<file path="config.mk">
export PLATFORM = ihp-sg13g2
export DESIGN_NAME = move_rx_framer
export DESIGN_NICKNAME = d
export VERILOG_FILES = /design/src/rtl/link_pkg.sv /design/src/rtl/rx_tick_gen.sv /design/src/rtl/move_rx_framer.sv
export SDC_FILE = /design/constraint.sdc
export NUM_CORES = 1
export LEC_CHECK = 0
export BUFFER_PORTS_ARGS = -buffer_cell sg13g2_buf_2
export CAP_MARGIN = 5
export CELL_PAD_IN_SITES_DETAIL_PLACEMENT = 1
export CELL_PAD_IN_SITES_GLOBAL_PLACEMENT = 2
export CORE_ASPECT_RATIO = 1.25
export CORE_MARGIN = 24
export CORE_UTILIZATION = 39
export CTS_BUF_LIST = sg13g2_buf_8
export DETAILED_ROUTE_END_ITERATION = 8
export PLACE_DENSITY_LB_ADDON = 0.1
export RECOVER_POWER = 25
export REMOVE_ABC_BUFFERS = 1
export SETUP_SLACK_MARGIN = 0.5
export SYNTH_ARGS = -nofsm -noshare
export SYNTH_HDL_FRONTEND = slang
export SYNTH_SLANG_ARGS = --single-unit
</file>
<file path="constraint.sdc">
create_clock -name clk_in -period 1.15 [get_ports clk_in]
set_input_delay 0.23 -clock clk_in [delete_from_list [all_inputs] [get_ports clk_in]]
set_output_delay 0.23 -clock clk_in [all_outputs]
set_load 0.03 [all_outputs]
</file>
<file path="src/rtl/link_pkg.sv">
// Shared definitions for the move link: receiver/transmitter state encoding
// and the default timing constants for a 65 MHz clk_in.
package link_pkg;

   localparam int DEF_CLK_PER_SAMP  = 423;
   localparam int DEF_SAMP_PER_BIT  = 16;
   localparam int DEF_PKT_LEN       = 8;
   localparam int DEF_WAITING_COUNT = 65_000;

   typedef enum logic [2:0] {
      IDLE    = 3'd0,
      START   = 3'd1,
      DATA    = 3'd2,
      PARITY  = 3'd3,
      STOP    = 3'd4,
      RECOVER = 3'd5
   } link_state_e;

endpackage

</file>
<file path="src/rtl/rx_tick_gen.sv">
// Oversample tick generator: one-cycle tick_out every CLK_PER_SAMP clk_in cycles,
// held in phase reset while clear_in is high.
module rx_tick_gen
   import link_pkg::*;
#(
   parameter int CLK_PER_SAMP = DEF_CLK_PER_SAMP
) (
   input  logic clk_in,
   input  logic rst_in,
   input  logic clear_in,
   output logic tick_out
);

   localparam int CW = (CLK_PER_SAMP > 1) ? $clog2(CLK_PER_SAMP) : 1;
   localparam logic [CW-1:0] CNT_LAST = CW'(CLK_PER_SAMP - 1);

   logic [CW-1:0] cnt;

   always_ff @(posedge clk_in or negedge rst_in) begin
      if (!rst_in) begin
         cnt      <= '0;
         tick_out <= 1'b0;
      end else if (clear_in) begin
         cnt      <= '0;
         tick_out <= 1'b0;
      end else if (cnt == CNT_LAST) begin
         cnt      <= '0;
         tick_out <= 1'b1;
      end else begin
         cnt      <= cnt + 1'b1;
         tick_out <= 1'b0;
      end
   end

endmodule

</file>
<file path="src/rtl/move_rx_framer.sv">
// Oversampling serial framer for incoming move bytes (start, LSB-first data, stop).
// Build option: define RX_PARITY_EN to expect one odd-parity bit after the data.
module move_rx_framer
   import link_pkg::*;
#(
   parameter int CLK_PER_SAMP  = DEF_CLK_PER_SAMP,
   parameter int SAMP_PER_BIT  = DEF_SAMP_PER_BIT,
   parameter int PKT_LEN       = DEF_PKT_LEN,
   parameter int WAITING_COUNT = DEF_WAITING_COUNT
) (
   input  logic               clk_in,
   input  logic               rst_in,
   input  logic               rx_in,
   output logic [PKT_LEN-1:0] data_out,
   output logic               ready_out,
   output logic               frame_err_out,
   output logic               parity_err_out,
   output logic               busy_out
);

   localparam int SW = (SAMP_PER_BIT > 1)  ? $clog2(SAMP_PER_BIT)  : 1;
   localparam int BW = (PKT_LEN > 1)       ? $clog2(PKT_LEN)       : 1;
   localparam int WW = (WAITING_COUNT > 1) ? $clog2(WAITING_COUNT) : 1;

   localparam logic [SW-1:0] SAMP_A    = SW'(SAMP_PER_BIT / 2 - 1);
   localparam logic [SW-1:0] SAMP_B    = SW'(SAMP_PER_BIT / 2);
   localparam logic [SW-1:0] SAMP_C    = SW'(SAMP_PER_BIT / 2 + 1);
   localparam logic [SW-1:0] SAMP_LAST = SW'(SAMP_PER_BIT - 1);
   localparam logic [BW-1:0] BIT_LAST  = BW'(PKT_LEN - 1);
   localparam logic [WW-1:0] WAIT_LAST = WW'(WAITING_COUNT - 1);

   function automatic logic maj3(input logic a, input logic b, input logic c);
      return (a & b) | (a & c) | (b & c);
   endfunction

   function automatic logic odd_parity(input logic [PKT_LEN-1:0] d);
      return ~(^d);
   endfunction

   link_state_e        state;
   logic               rx_meta, rx_sync, rx_prev;
   logic               tick;
   logic [SW-1:0]      samp_cnt;
   logic [BW-1:0]      bit_cnt;
   logic [WW-1:0]      wait_cnt;
   logic               samp_a, samp_b;
   logic [PKT_LEN-1:0] shreg;
   logic               bit_mid, bit_end, bit_val;

   rx_tick_gen #(
      .CLK_PER_SAMP(CLK_PER_SAMP)
   ) u_tick (
      .clk_in  (clk_in),
      .rst_in  (rst_in),
      .clear_in(state == IDLE),
      .tick_out(tick)
   );

   // The third vote is the live sample, so a bit is decided on the tick that takes it.
   assign bit_mid  = tick && (samp_cnt == SAMP_C);
   assign bit_end  = tick && (samp_cnt == SAMP_LAST);
   assign bit_val  = maj3(samp_a, samp_b, rx_sync);
   assign busy_out = (state != IDLE);

   always_ff @(posedge clk_in or negedge rst_in) begin
      if (!rst_in) begin
         rx_meta <= 1'b1;
         rx_sync <= 1'b1;
         rx_prev <= 1'b1;
      end else begin
         rx_meta <= rx_in;
         rx_sync <= rx_meta;
         rx_prev <= rx_sync;
      end
   end

   always_ff @(posedge clk_in or negedge rst_in) begin
      if (!rst_in) begin
         state          <= IDLE;
         samp_cnt       <= '0;
         bit_cnt        <= '0;
         wait_cnt       <= '0;
         samp_a         <= 1'b1;
         samp_b         <= 1'b1;
         shreg          <= '0;
         data_out       <= '0;
         ready_out      <= 1'b0;
         frame_err_out  <= 1'b0;
`ifdef RX_PARITY_EN
         parity_err_out <= 1'b0;
`endif
      end else begin
         ready_out      <= 1'b0;
         frame_err_out  <= 1'b0;
`ifdef RX_PARITY_EN
         parity_err_out <= 1'b0;
`endif
         if (tick) begin
            if (samp_cnt == SAMP_A) samp_a <= rx_sync;
            if (samp_cnt == SAMP_B) samp_b <= rx_sync;
            samp_cnt <= (samp_cnt == SAMP_LAST) ? '0 : samp_cnt + 1'b1;
         end
         case (state)
            IDLE: begin
               samp_cnt <= '0;
               bit_cnt  <= '0;
               wait_cnt <= '0;
               if (rx_prev && !rx_sync) state <= START;
            end
            START: begin
               if (bit_mid && bit_val) state <= IDLE;
               else if (bit_end)       state <= DATA;
            end
            DATA: begin
               if (bit_mid) shreg <= {bit_val, shreg[PKT_LEN-1:1]};
               if (bit_end) begin
                  if (bit_cnt == BIT_LAST) begin
                     bit_cnt <= '0;
`ifdef RX_PARITY_EN
                     state   <= PARITY;
`else
                     state   <= STOP;
`endif
                  end else begin
                     bit_cnt <= bit_cnt + 1'b1;
                  end
               end
            end
`ifdef RX_PARITY_EN
            PARITY: begin
               if (bit_mid && (bit_val != odd_parity(shreg))) begin
                  parity_err_out <= 1'b1;
                  state          <= RECOVER;
               end else if (bit_end) begin
                  state <= STOP;
               end
            end
`endif
            // Leave at mid-stop so a start bit in the stop's second half is seen.
            STOP: begin
               if (bit_mid) begin
                  if (bit_val) begin
                     data_out  <= shreg;
                     ready_out <= 1'b1;
                     state     <= IDLE;
                  end else begin
                     frame_err_out <= 1'b1;
                     state         <= RECOVER;
                  end
               end
            end
            RECOVER: begin
               if (!rx_sync) begin
                  wait_cnt <= '0;
               end else if (wait_cnt == WAIT_LAST) begin
                  wait_cnt <= '0;
                  state    <= IDLE;
               end else begin
                  wait_cnt <= wait_cnt + 1'b1;
               end
            end
            default: state <= IDLE;
         endcase
      end
   end

`ifndef RX_PARITY_EN
   assign parity_err_out = 1'b0;
`endif

endmodule
</file>
* Yosys cells after proc, flatten, opt, wreduce, memory -nomap -nowiden
Cells that the tools add are included.
** Word-level totals
- Register bits after elaboration :: 59
- Logic and storage cells :: 87
- Output and inout port bits :: 12
- Input port bits :: 3
** Operators by class
- Mux-type cells :: 29
- Bitwise gates (word level) :: 5
- $add $sub $neg :: 4
- Equal/unequal tests :: 18
- Reductions and logical operators :: 16
** Operators by type and width (number)
- 3-bit two-way mux :: 11
- 16-bit two-way mux :: 2
- 16-bit one-hot mux with 2 select lines :: 1
- 9-bit two-way mux :: 2
- 16-bit by 1-bit adder with 16-bit output, second input constant :: 1
- 16-bit == test, second input constant :: 1
- 3-bit one-hot mux with 5 select lines :: 1
- 4-bit == test, second input constant :: 3
- 4-bit two-way mux :: 3
- 2-bit inequality test, second input constant :: 6
- 9-bit by 1-bit adder with 9-bit output, second input constant :: 1
- 3-bit == test, second input constant :: 3
- 9-bit == test, second input constant :: 1
- 1-bit two-way mux :: 8
- 2-bit AND reduction :: 4
- 7-bit AND reduction :: 1
- 3-bit one-hot mux with 2 select lines :: 1
- 2-bit nonzero test :: 3
- 4-bit by 1-bit adder with 4-bit output, second input constant :: 1
- 4-bit by 3-bit == test with 1-bit output, second input constant :: 1
- 1-bit logical AND :: 4
- 3-bit by 1-bit adder with 3-bit output, second input constant :: 1
- 1-bit bitwise AND :: 3
- 3-bit by 1-bit == test with 1-bit output, second input constant :: 1
- other kinds (7) :: 8

* Logic depth before layout (Yosys ltp)
Gate-level depths: netlist (run 1).
- Depth after elaboration :: 6
- Mapped depth :: 9
- Gate-level depth less buffers :: 5

* By module
A second synthesis (run 1) with hierarchy kept.
** Unflattened totals
- Cell total of the unflattened synthesis :: 281
- Area total of the unflattened synthesis :: 5250.7 µm²
** By module, submodules not included
- move_rx_framer :: area an instance 4416.1 µm², cells each 236, instances 1, sequential area each 2400.5 µm²
- rx_tick_gen :: area an instance 834.6 µm², cells each 45, instances 1, sequential area each 489.9 µm²

* Worst setup path after synthesis (run 1)
No wires, ideal clock.
- Path kind :: reg2reg
- Start :: reg wait_cnt[5]
- End :: reg wait_cnt[14]
- Slack :: 0.001 ns
- Buffers on the path :: 0
- Data arrival time :: 1.031 ns
- Library setup time :: 0.119 ns
- Data required time :: 1.031 ns
- Clock period less this slack :: 1.149 ns
- Stages on the path, launching flop included :: 6
- Cells stage by stage :: dfrbpq_1 > nand4_1 > nor4_2 > nand3_1 > a21o_1 > a21o_1
** On the way
- Cells in the longest elaborated chain, start to end :: 4
- Elaborated cells between the ends (all ways) :: 5
- Classes of those cells :: add/sub: 1; eq/ne: 1; mux: 3
** Ends and longest elaborated chain
- from (decl) :: RTL line move_rx_framer.sv:45 : logic [WW-1:0] wait_cnt;
- from (signal assigned) :: RTL line move_rx_framer.sv:159 : wait_cnt <= wait_cnt + 1'b1;
- 16-bit by 1-bit adder with 16-bit output or 16-bit == test (tied branches) :: RTL line move_rx_framer.sv:159, move_rx_framer.sv:155
- 16-bit two-way mux * :: RTL line move_rx_framer.sv:155 : end else if (wait_cnt == WAIT_LAST) begin
- 16-bit two-way mux * :: RTL line move_rx_framer.sv:153 : if (!rx_sync) begin
- 16-bit one-hot mux with 2 select lines * :: RTL line move_rx_framer.sv:103 : case (state)
Mark *: on every way between the ends. The rest lies on a longest branch, timed or not.
A chain may end at the register's enable or synchronous reset.

* Worst setup path after layout (run 1)
- Start :: reg wait_cnt[5]
- End :: reg wait_cnt[15]
The elaborated chain is that of the path after synthesis.

==> impl_metrics.json, run 1 <==
{
  "combPwrFrac": 0.052,
  "cell_row_count": 33,
  "tapcell.inserted": 0,
  "slowest_delay_ns": 0.20,
  "die-width_um": 152,
  "antenna_found_initial": 0,
  "metal2_usage": 0.144,
  "wirelength_um": 10100,
  "die-area_sq_um": 26900,
  "clk_pin_slew_ns": 0.03,
  "n_antenna_cell": 0,
  "slew-limit-headroom": 0.910,
  "htreeDepth": 4,
  "fmax_mhz": 894,
  "die_span_y_um": 178,
  "p_sw_uw": 811,
  "synthFlopType": "sg13g2_dfrbpq_1",
  "fanout_violations": 1,
  "leakage_power_of_the_design_uw": 0.372,
  "wire_per_inst_um": 24.6,
  "violations_in_the_final_reports": "max-fanout violations",
  "grt_pass1_wl_um": 15800,
  "gr-usage-metal3": 0.0711,
  "swShare": 0.163,
  "groute.layer.metal4.usage": 0,
  "place.gp.congestion": 0.442,
  "powerDensity_nw_per_um2": 690,
  "hold-worst-slack_ns": 0.114,
  "path_buf_inv": 1,
  "synthesis.area_per_instance_sq_um": 19.0,
  "timing.final.crit_share": 0.973,
  "cts_root_buffer": "sg13g2_buf_8",
  "global_route.overflow_total": 0,
  "avgViaCountPerCell": 5.82,
  "grt.busiest_layer": "Metal2",
  "p_clk_frac": 0.340,
  "ant_nets": 0,
  "post_synth_inst_count": 276,
  "insertion_delay_to_the_later_sink_of_the_worst_skew_pair_ns": 0.22,
  "clock-sinks": 59,
  "fillers": 817,
  "portBuffers": 13,
  "area.growth.synth_to_final_pct": 37.9,
  "netlist.area_leader.share": 0.552,
  "ys_warn_count": 1,
  "first_global_vias": 2560,
  "register_bit_total_from_synthesis": 59,
  "tightestPinTransition_ns": 0.227,
  "post-route-min-period_ns": 1.12,
  "critPathLaunchType": "flip-flop",
  "syn-cell-area_sq_um": 5230,
  "number_of_max_cap_violations": 0,
  "worstPathMaxFanout": 4,
  "setup_total_negative_slack_ns": 0,
  "synth_top_area_cell": "sg13g2_dfrbpq_1",
  "run_status": "complete, but fails checks",
  "synth.top_cells.by_area": "sg13g2_dfrbpq_1, sg13g2_mux2_1, sg13g2_nor2_1",
  "yosysUniqueCellTypes": 34,
  "timing.setup.critical_path_class": "reg2reg",
  "min-delay-path-class": "in2reg",
  "maximum_number_of_pins_on_one_net_before_global_route_repair": 17,
  "cp_top_family": "simple AND/OR/NAND/NOR gates",
  "end_kind": "flip-flop",
  "num-nets-final": 409,
  "cts_inserted_buffers": 17,
  "drt_iter0_markers": 103,
  "crit_required_ns": 1.25,
  "post-dp-hpwl_um": 6490,
  "final-max-slew-violation-count": 0,
  "globalRouteTotalUtil": 0.0515,
  "ir_worst_vdd_mv": 6.07,
  "crit_arrival_ns": 1.22,
  "cts.path.max_buffers": 2,
  "seq_power_share": 0.608,
  "yosys-top-cells-count": "sg13g2_dfrbpq_1, sg13g2_nor2_1, sg13g2_nand2_1",
  "internal_power_uw": 4170,
  "synth.most_common_cell": "sg13g2_dfrbpq_1",
  "num_io_pins": 15,
  "ordered_list_of_cells_on_the_worst_path": "nand4_1, buf_2, nor4_2, nand4_1, or3_1, nand3_1",
  "timing.critical_path.mode_cell": "sg13g2_nand4_1",
  "starting_density_of_the_core": 0.407,
  "hold_buffers": 0,
  "clock-skew-final_ns": 0.00756,
  "hold_viol_final": 0,
  "remaining_design_rule_violation_count": 0,
  "drive_gt1_frac": 0.347,
  "drtPass1Iterations": 4,
  "cts_tree": "built",
  "cpMaxStageDelayCell": "sg13g2_nor4_2",
  "synth_sequential_area_ratio": 0.552,
  "route.vias.total": 2381,
  "grt_setup_unrepaired": "yes",
  "setup-violations-final": 0,
  "core-area_sq_um": 12900
}
worst register-to-register path: stages, from the launching register on:
cell and delay [ns]:
sg13g2_dfrbpq_2 0.18, sg13g2_nand4_1 0.11, sg13g2_buf_2 0.11, sg13g2_nor4_2 0.21
sg13g2_nand4_1 0.18, sg13g2_or3_1 0.16, sg13g2_nand3_1 0.04
sequential cells by signal, summed over array words and instances (netlist names), 3 cells and up:
name,flops
wait_cnt,16
state,3
data_out,8
shreg,8
bit_cnt,3
samp_cnt,4
u_tick.cnt,9
routing by layer:
layer / wire length [um] / part of all wire
Metal3: 3690 / 0.37
Metal4: 98 / 0.0097
Metal2: 6270 / 0.62
Metal5: 0 / 0
cells by family after synthesis:
group / synth area share
AO/OA/AOI/OAI: 0.0863
multiplexers: 0.0659
buffers and inverters: 0.0409
other: 0.00139
AND/OR/NAND/NOR: 0.215
flip-flops: 0.552
XOR/XNOR: 0.0388
through the flow:
| stage | setup WS (ns) | utilization | instances | power [uW] | instance area, sq um |
|---|---|---|---|---|---|
| 6_report | 0.0310 | 0.561 | 409 | 4980 | 7220 |
| 5_1_grt | -0.0598 | 0.561 | 409 | 5140 | 7220 |
| 4_1_cts | 0.0173 | 0.533 | 390 | 4990 | 6860 |
| 3_5_place_dp | -0.0111 | 0.442 | 336 | 3230 | 5690 |
| 3_3_place_gp | 0.0146 | 0.442 | 336 | 3230 | 5690 |
| 2_1_floorplan | -0.226 | - | 266 | 3140 | 5080 |
area by class of cell:
cell class	count	area (sq um)	area share
Inverter	11	65.3	0.00905
Sequential cell	59	2930	0.406
Multi-Input combinational cell	195	2300	0.319
Clock buffer	17	401	0.0556
Clock inverter	5	27.2	0.00377
Timing Repair Buffer	121	1490	0.206
Tie cell	1	7.26	0.00101
path summary, 6_finish.rpt:
check	depth (start not counted)	slack, ns	from	end
setup / recovery	6	0.03	wait_cnt[5]	wait_cnt[15]
hold / removal	2	0.11	rx_in	rx_meta
setup reg to reg	6	0.03	wait_cnt[5]	wait_cnt[15]
hold reg to reg	0	0.19	rx_meta	rx_sync
max in group asynchronous	3	0.41	rst_in	data_out[4]
min in group asynchronous	1	0.21	rst_in	samp_cnt[0]
power by group through the flow:
stage	Sequential, uW	Combinational, uW	Clock (uW)
final	3020	260	1690
after global routing	3030	289	1810
after CTS	3020	248	1720
after detailed placement	3030	201	0
after global placement	3030	195	0
after floorplan	3020	122	0
cells in the final DEF, fill, tap and decap left out, types with 2 or more instances in the layout:
cell / synthesis / routed
sg13g2_nor2_1: 26 / 13
sg13g2_nor2b_2: 0 / 4
sg13g2_a21o_1: 13 / 13
sg13g2_xor2_1: 9 / 9
sg13g2_a221oi_1: 2 / 2
sg13g2_a21oi_1: 8 / 3
sg13g2_a21oi_2: 0 / 5
sg13g2_nor2b_1: 7 / 3
sg13g2_buf_2: 2 / 22
sg13g2_a22oi_1: 2 / 2
sg13g2_and4_1: 2 / 2
sg13g2_nand4_1: 8 / 8
sg13g2_nand3_1: 13 / 13
sg13g2_or2_2: 0 / 2
sg13g2_buf_8: 2 / 49
sg13g2_inv_1: 11 / 15
sg13g2_buf_1: 4 / 65
sg13g2_mux2_1: 19 / 19
sg13g2_nand2b_1: 6 / 6
sg13g2_nor4_2: 6 / 9
sg13g2_nor3_1: 8 / 4
sg13g2_nor3_2: 1 / 5
sg13g2_dfrbpq_2: 0 / 23
sg13g2_o21ai_1: 18 / 18
sg13g2_dfrbpq_1: 59 / 36
sg13g2_or2_1: 6 / 4
sg13g2_nor2_2: 1 / 14
sg13g2_nand2_2: 0 / 6
sg13g2_nand2_1: 23 / 17
sg13g2_xnor2_1: 5 / 5
sg13g2_and2_1: 5 / 5
what timing repair did:
item	in CTS	in global routing
setup buffers	32	19
pin swaps	33	25
resized for setup	101	36
hold endpoints to repair	0	0
endpoints found under the setup margin	67	67
No activity file was read; power rests on OpenSTA's default activity.
==> run 2, diff against run 1 <==
--- a/config.mk
+++ b/config.mk
@@ -9,11 +9,11 @@
 export CAP_MARGIN = 5
 export CELL_PAD_IN_SITES_DETAIL_PLACEMENT = 1
 export CELL_PAD_IN_SITES_GLOBAL_PLACEMENT = 2
-export CORE_ASPECT_RATIO = 1.25
 export CORE_MARGIN = 24
 export CORE_UTILIZATION = 39
 export CTS_BUF_LIST = sg13g2_buf_8
 export DETAILED_ROUTE_END_ITERATION = 8
+export MAX_ROUTING_LAYER = Metal4
 export PLACE_DENSITY_LB_ADDON = 0.1
 export RECOVER_POWER = 25
 export REMOVE_ABC_BUFFERS = 1
==> run 2 against run 1 <==
  * The flow finishes with violations (max-fanout violations, negative setup slack)
  * Largest cell class unchanged
  * Clock skew is 0.0025 ns lower
  * Critical path depth rose by 2
  * Sequential share of layout area decreased by 0.58 points
  * Cell area up 1.8%
  * Largest power group unchanged
  * Combinational power is 15% higher
  * First-iteration DRC count is the same
  * Highest routed layer unchanged
  * Global-route usage increased by 2.5 points
==> impl_metrics.json, run 2 (synthesis gave the netlist of run 1 again) <==
{
  "path_buf_inv": 3,
  "largest-register": "wait_cnt",
  "first_global_vias": 2640,
  "ordered_list_of_cells_on_the_worst_path": "nand4_1, buf_2, nor4_2, buf_1, buf_2, nand3_1, mux2_1, o21ai_1",
  "wirelength_um": 10700,
  "timing.reg2reg.worst_path_depth": 8,
  "setup-violations-final": 3,
  "cp_top_family": "simple AND/OR/NAND/NOR gates",
  "wirelength_metal2_um": 6510,
  "slowest_delay_ns": 0.19,
  "end_kind": "flip-flop",
  "maximum_number_of_pins_on_one_net_before_global_route_repair": 17,
  "core-area_sq_um": 12700,
  "drive_gt1_frac": 0.360,
  "clk_pin_slew_ns": 0.03,
  "fillers": 810,
  "slew-limit-headroom": 0.907,
  "critPathLaunchType": "flip-flop",
  "crit_arrival_ns": 1.27,
  "cts_inserted_buffers": 17,
  "fanout_violations": 1,
  "die-width_um": 164,
  "antenna_found_initial": 0,
  "cpMaxStageDelayCell": "sg13g2_dfrbpq_1",
  "die-area_sq_um": 26800,
  "setup_total_negative_slack_ns": -0.0574,
  "globalRouteTotalUtil": 0.0762,
  "min-delay-path-class": "in2reg",
  "final-max-slew-violation-count": 0,
  "timing.hold.worst.start": "rx_in",
  "final_util": 0.579,
  "detailroute.wirelength.metal4_um": 121,
  "crit_path_start": "wait_cnt[7]",
  "number_of_max_cap_violations": 0,
  "cts_root_buffer": "sg13g2_buf_8",
  "route.vias.total": 2462,
  "crit_required_ns": 1.24,
  "remaining_design_rule_violation_count": 0,
  "registers_with_the_most_flip_flops": "wait_cnt (16), u_tick.cnt (9)",
  "wire_per_inst_um": 24.9,
  "drt_iter0_markers": 103,
  "ir_worst_vdd_mv": 9.56,
  "timing.final.crit_share": 1.03,
  "layout_common_cells": "sg13g2_buf_1, sg13g2_buf_8, sg13g2_dfrbpq_1, sg13g2_dfrbpq_2, sg13g2_buf_2",
  "powerDensity_nw_per_um2": 683,
  "place.gp.congestion": 0.546,
  "htreeDepth": 4,
  "clock-sinks": 59,
  "starting_density_of_the_core": 0.413,
  "run_status": "complete, but fails checks",
  "ant_nets": 0,
  "worst_hold_path.endpoint": "rx_meta",
  "timing.rr.start": "wait_cnt[7]",
  "portBuffers": 13,
  "num_io_pins": 15,
  "wl_metal3_um": 4070,
  "endpoint_of_the_worst_slack_reg_to_reg_timing_path": "wait_cnt[12]",
  "num-nets-final": 430,
  "cts.path.max_buffers": 2,
  "timing.critical_path.mode_cell": "sg13g2_buf_2",
  "mostFrequentLayoutCell": "sg13g2_buf_1",
  "tightestPinTransition_ns": 0.233,
  "cts_tree": "built",
  "area.growth.synth_to_final_pct": 40.3,
  "die_span_y_um": 164,
  "drtPass1Iterations": 4,
  "post-dp-hpwl_um": 6520,
  "cell_row_count": 29,
  "clock-skew-final_ns": 0.00503,
  "insertion_delay_to_the_later_sink_of_the_worst_skew_pair_ns": 0.22,
  "fmax_mhz": 848,
  "timing.setup.critical_path_class": "reg2reg",
  "tapcell.inserted": 0,
  "largest_register_ffs": 16,
  "grt_setup_unrepaired": "yes",
  "leakage_power_of_the_design_uw": 0.350,
  "violations_in_the_final_reports": "max-fanout violations, negative setup slack",
  "n_antenna_cell": 0,
  "avgViaCountPerCell": 5.73,
  "p_total_uw": 5020,
  "global_route.overflow_total": 0,
  "worstPathMaxFanout": 3,
  "grt_pass1_wl_um": 16700,
  "hold-path-cell-count": 2,
  "layout_setup_ws_ns": -0.0296,
  "hold_viol_final": 0,
  "worst-r2r-setup-slack_ns": -0.03,
  "post-route-min-period_ns": 1.18
}
run 2: worst max path at each step:
stage	to	slack [ns]	cells after the start
floorplan	data_out[0]	-0.23	5
global placement	wait_cnt[15]	-0.02	6
detailed placement	wait_cnt[15]	-0.04	6
CTS	wait_cnt[14]	0.04	8
global route	wait_cnt[12]	-0.13	8
finish	wait_cnt[12]	-0.03	8
run 2: report_power, final:
part	internal, uW	switching, uW
registers	2950	68.1
clock network	1080	614
logic	156	142
total	4190	824
run 2: layout make-up:
cell class / instances / area [sq um] / area share
tie cells: 1 / 7.26 / 0.000988
multi-input cells: 195 / 2320 / 0.316
clock inverters: 5 / 27.2 / 0.00371
inverters: 11 / 65.3 / 0.00889
clock buffers: 17 / 401 / 0.0546
repair buffers: 142 / 1580 / 0.215
flip-flops and latches: 59 / 2940 / 0.400
run 2: routing by layer:
metal | GRT usage | part of all wire
Metal2 | 0.144 | 0.61
Metal3 | 0.0823 | 0.38
Metal4 | 0 | 0.011
Metal5 | - | 0
run 2: stage by stage:
| stage | cells | hold slack [ns] | area [sq um] | worst slack [ns] |
|---|---|---|---|---|
| floorplan | 266 | 0.184 | 5080 | -0.226 |
| global placement | 335 | 0.187 | 5650 | -0.0183 |
| detailed placement | 335 | 0.189 | 5650 | -0.0380 |
| CTS | 408 | 0.104 | 6950 | 0.0367 |
| global route | 430 | 0.0940 | 7340 | -0.130 |
| finish | 430 | 0.121 | 7340 | -0.0296 |
run 2: what timing repair did:
item | in CTS | in global routing
hold buffers | 0 | 0
setup buffers | 51 | 22
endpoints found under the hold margin | 0 | 0
resized for setup | 106 | 43
pin swaps | 30 | 26
setup endpoints to repair | 67 | 67
==> run 3, diff against run 2 <==
--- a/config.mk
+++ b/config.mk
@@ -7,7 +7,7 @@
 export LEC_CHECK = 0
 export BUFFER_PORTS_ARGS = -buffer_cell sg13g2_buf_2
 export CAP_MARGIN = 5
-export CELL_PAD_IN_SITES_DETAIL_PLACEMENT = 1
+export CELL_PAD_IN_SITES_DETAIL_PLACEMENT = 2
 export CELL_PAD_IN_SITES_GLOBAL_PLACEMENT = 2
 export CORE_MARGIN = 24
 export CORE_UTILIZATION = 39
==> run 3 against run 2 <==
  * Via count is 14% higher
  * Critical endpoint is now wait_cnt[14]
  * First-iteration DRC count increased by 70%
  * Largest cell class unchanged
  * Sequential power hardly changed
  * Maximum frequency decreased by 13%
  * The run still ends with max-fanout violations, negative setup slack unresolved
  * Clock skew increased by 0.0017 ns
  * Largest power group unchanged
  * Die area unchanged
  * Critical path depth decreased by 1
  * Worst setup slack lost 0.17 ns
  * Critical path type unchanged
==> impl_metrics.json, run 3 (synthesis gave the netlist of run 1 again) <==
{
  "swShare": 0.185,
  "die-area_sq_um": 26800,
  "first_global_vias": 2771,
  "grt_pass1_wl_um": 19900,
  "route.vias.total": 2812,
  "min-delay-path-class": "in2reg",
  "num_io_pins": 15,
  "combPwrFrac": 0.070,
  "end_kind": "flip-flop",
  "layout_common_cells": "sg13g2_buf_1, sg13g2_buf_8, sg13g2_dfrbpq_2, sg13g2_dfrbpq_1, sg13g2_nor2_2",
  "hold_buffers": 0,
  "clock-sinks": 59,
  "internal_power_uw": 4210,
  "insertion_delay_to_the_later_sink_of_the_worst_skew_pair_ns": 0.23,
  "antenna_found_initial": 0,
  "crit_arrival_ns": 1.46,
  "portBuffers": 13,
  "remaining_design_rule_violation_count": 0,
  "seq_power_share": 0.588,
  "fmax_mhz": 739,
  "core-area_sq_um": 12700,
  "maximum_number_of_pins_on_one_net_before_global_route_repair": 17,
  "worst-r2r-setup-slack_ns": -0.20,
  "area.growth.synth_to_final_pct": 46.6,
  "cts.path.max_buffers": 2,
  "largest_register_ffs": 16,
  "run_status": "complete, but fails checks",
  "drt_iter0_markers": 175,
  "clk_pin_slew_ns": 0.03,
  "globalRouteTotalUtil": 0.0938,
  "place.gp.congestion": 0.546,
  "timing.final.crit_share": 1.18,
  "die_span_y_um": 164,
  "htreeDepth": 4,
  "tapcell.inserted": 0,
  "p_clk_frac": 0.343,
  "hold_viol_final": 0,
  "drtPass1Iterations": 4,
  "setup-violations-final": 16,
  "leakage_power_of_the_design_uw": 0.374,
  "wirelength_um": 15100,
  "layout_setup_ws_ns": -0.202,
  "drive_gt1_frac": 0.363,
  "powerDensity_nw_per_um2": 673,
  "grt_setup_unrepaired": "yes",
  "wire_per_inst_um": 34.2,
  "cts_root_buffer": "sg13g2_buf_8",
  "starting_density_of_the_core": 0.413,
  "fillers": 719,
  "clock-skew-final_ns": 0.00675,
  "post-dp-hpwl_um": 6910,
  "fanout_violations": 1,
  "post-route-min-period_ns": 1.35,
  "mostFrequentLayoutCell": "sg13g2_buf_1",
  "final_util": 0.605,
  "cts_inserted_buffers": 17,
  "setup_total_negative_slack_ns": -0.861,
  "die-width_um": 164,
  "avgViaCountPerCell": 6.38,
  "critPathLaunchType": "flip-flop",
  "cell_row_count": 29,
  "final-max-slew-violation-count": 0,
  "slew-limit-headroom": 0.901,
  "crit_required_ns": 1.25,
  "registers_with_the_most_flip_flops": "wait_cnt (16), u_tick.cnt (9)",
  "cts_tree": "built",
  "violations_in_the_final_reports": "max-fanout violations, negative setup slack",
  "ir_worst_vdd_mv": 11.2,
  "timing.setup.critical_path_class": "reg2reg",
  "num-nets-final": 441,
  "tightestPinTransition_ns": 0.247,
  "stdcell_count": 441,
  "number_of_max_cap_violations": 0,
  "n_antenna_cell": 0,
  "ant_nets": 0,
  "global_route.overflow_total": 0,
  "worstPathMaxFanout": 3,
  "placedCellCount": 335,
  "largest-register": "wait_cnt",
  "p_sw_uw": 958
}
## run 3: cell types whose count changed in the layout (fill, tap and decap cells not counted), moves of 3 or more
| cell | previous run | this run |
|---|---|---|
| sg13g2_buf_16 | 1 | 6 |
| sg13g2_a21oi_1 | 5 | 2 |
| sg13g2_a21oi_2 | 3 | 6 |
| sg13g2_buf_2 | 26 | 19 |
| sg13g2_buf_1 | 85 | 95 |
| sg13g2_buf_8 | 44 | 48 |
## run 3: layer usage
| layer | track usage | up-vias | routed length [um] |
|---|---|---|---|
| Metal1 | - | 1346 | - |
| Metal2 | 0.192 | 1383 | 9430 |
| Metal3 | 0.0883 | 83 | 4920 |
| Metal4 | 0.00203 | 0 | 739 |
| Metal5 | - | - | 0 |
## run 3: worst paths after layout
path                              from             to  cells after the start
hold / removal                   rx_in        rx_meta                      2
min in group asynchronous       rst_in  u_tick.cnt[4]                      1
hold reg to reg                rx_meta        rx_sync                      0
setup reg to reg           wait_cnt[5]   wait_cnt[14]                      7
setup / recovery           wait_cnt[5]   wait_cnt[14]                      7
max in group asynchronous       rst_in   wait_cnt[13]                      3
## run 3: worst max-delay path, cell delays in order, from the launching register on
cell and delay, ns:
sg13g2_dfrbpq_2 0.19, sg13g2_nand4_1 0.14, sg13g2_buf_2 0.12, sg13g2_nor4_2 0.20, sg13g2_buf_1 0.14, sg13g2_nand3_1 0.14, sg13g2_a21o_1 0.16, sg13g2_a21o_1 0.14
## run 3: layout make-up
cell class	instances	area, sq um	area share
Clock buffer	17	401	0.0523
Clock inverter	5	27.2	0.00355
Inverter	11	65.3	0.00851
Multi-Input combinational cell	195	2330	0.304
Sequential cell	59	2940	0.384
Tie cell	1	7.26	0.000946
Timing Repair Buffer	153	1890	0.247
## run 3: what timing repair did
action,4_1_cts,5_1_grt
endpoints found under the setup margin,67,67
resized for setup,110,56
cloned,0,0
setup buffers,55,29
pin swaps,31,32
hold endpoints to repair,0,0
## run 3: per-stage QoR
stage / cell area (sq um) / power (uW) / hold slack (ns) / setup slack (ns)
after CTS: 7070 / 5050 / 0.110 / 0.00847
after global placement: 5650 / 3220 / 0.187 / -0.0183
after detailed placement: 5650 / 3240 / 0.185 / -0.0523
after global routing: 7670 / 5320 / 0.108 / -0.283
after floorplan: 5080 / 3140 / 0.184 / -0.226
final: 7670 / 5170 / 0.126 / -0.202
## run 3: power by group through the flow
| stage | logic, uW | registers [uW] | clock network, uW |
|---|---|---|---|
| 2_1_floorplan | 122 | 3020 | 0 |
| 3_3_place_gp | 173 | 3040 | 0 |
| 3_5_place_dp | 186 | 3050 | 0 |
| 4_1_cts | 294 | 3020 | 1730 |
| 5_1_grt | 394 | 3040 | 1880 |
| 6_report | 361 | 3040 | 1770 |
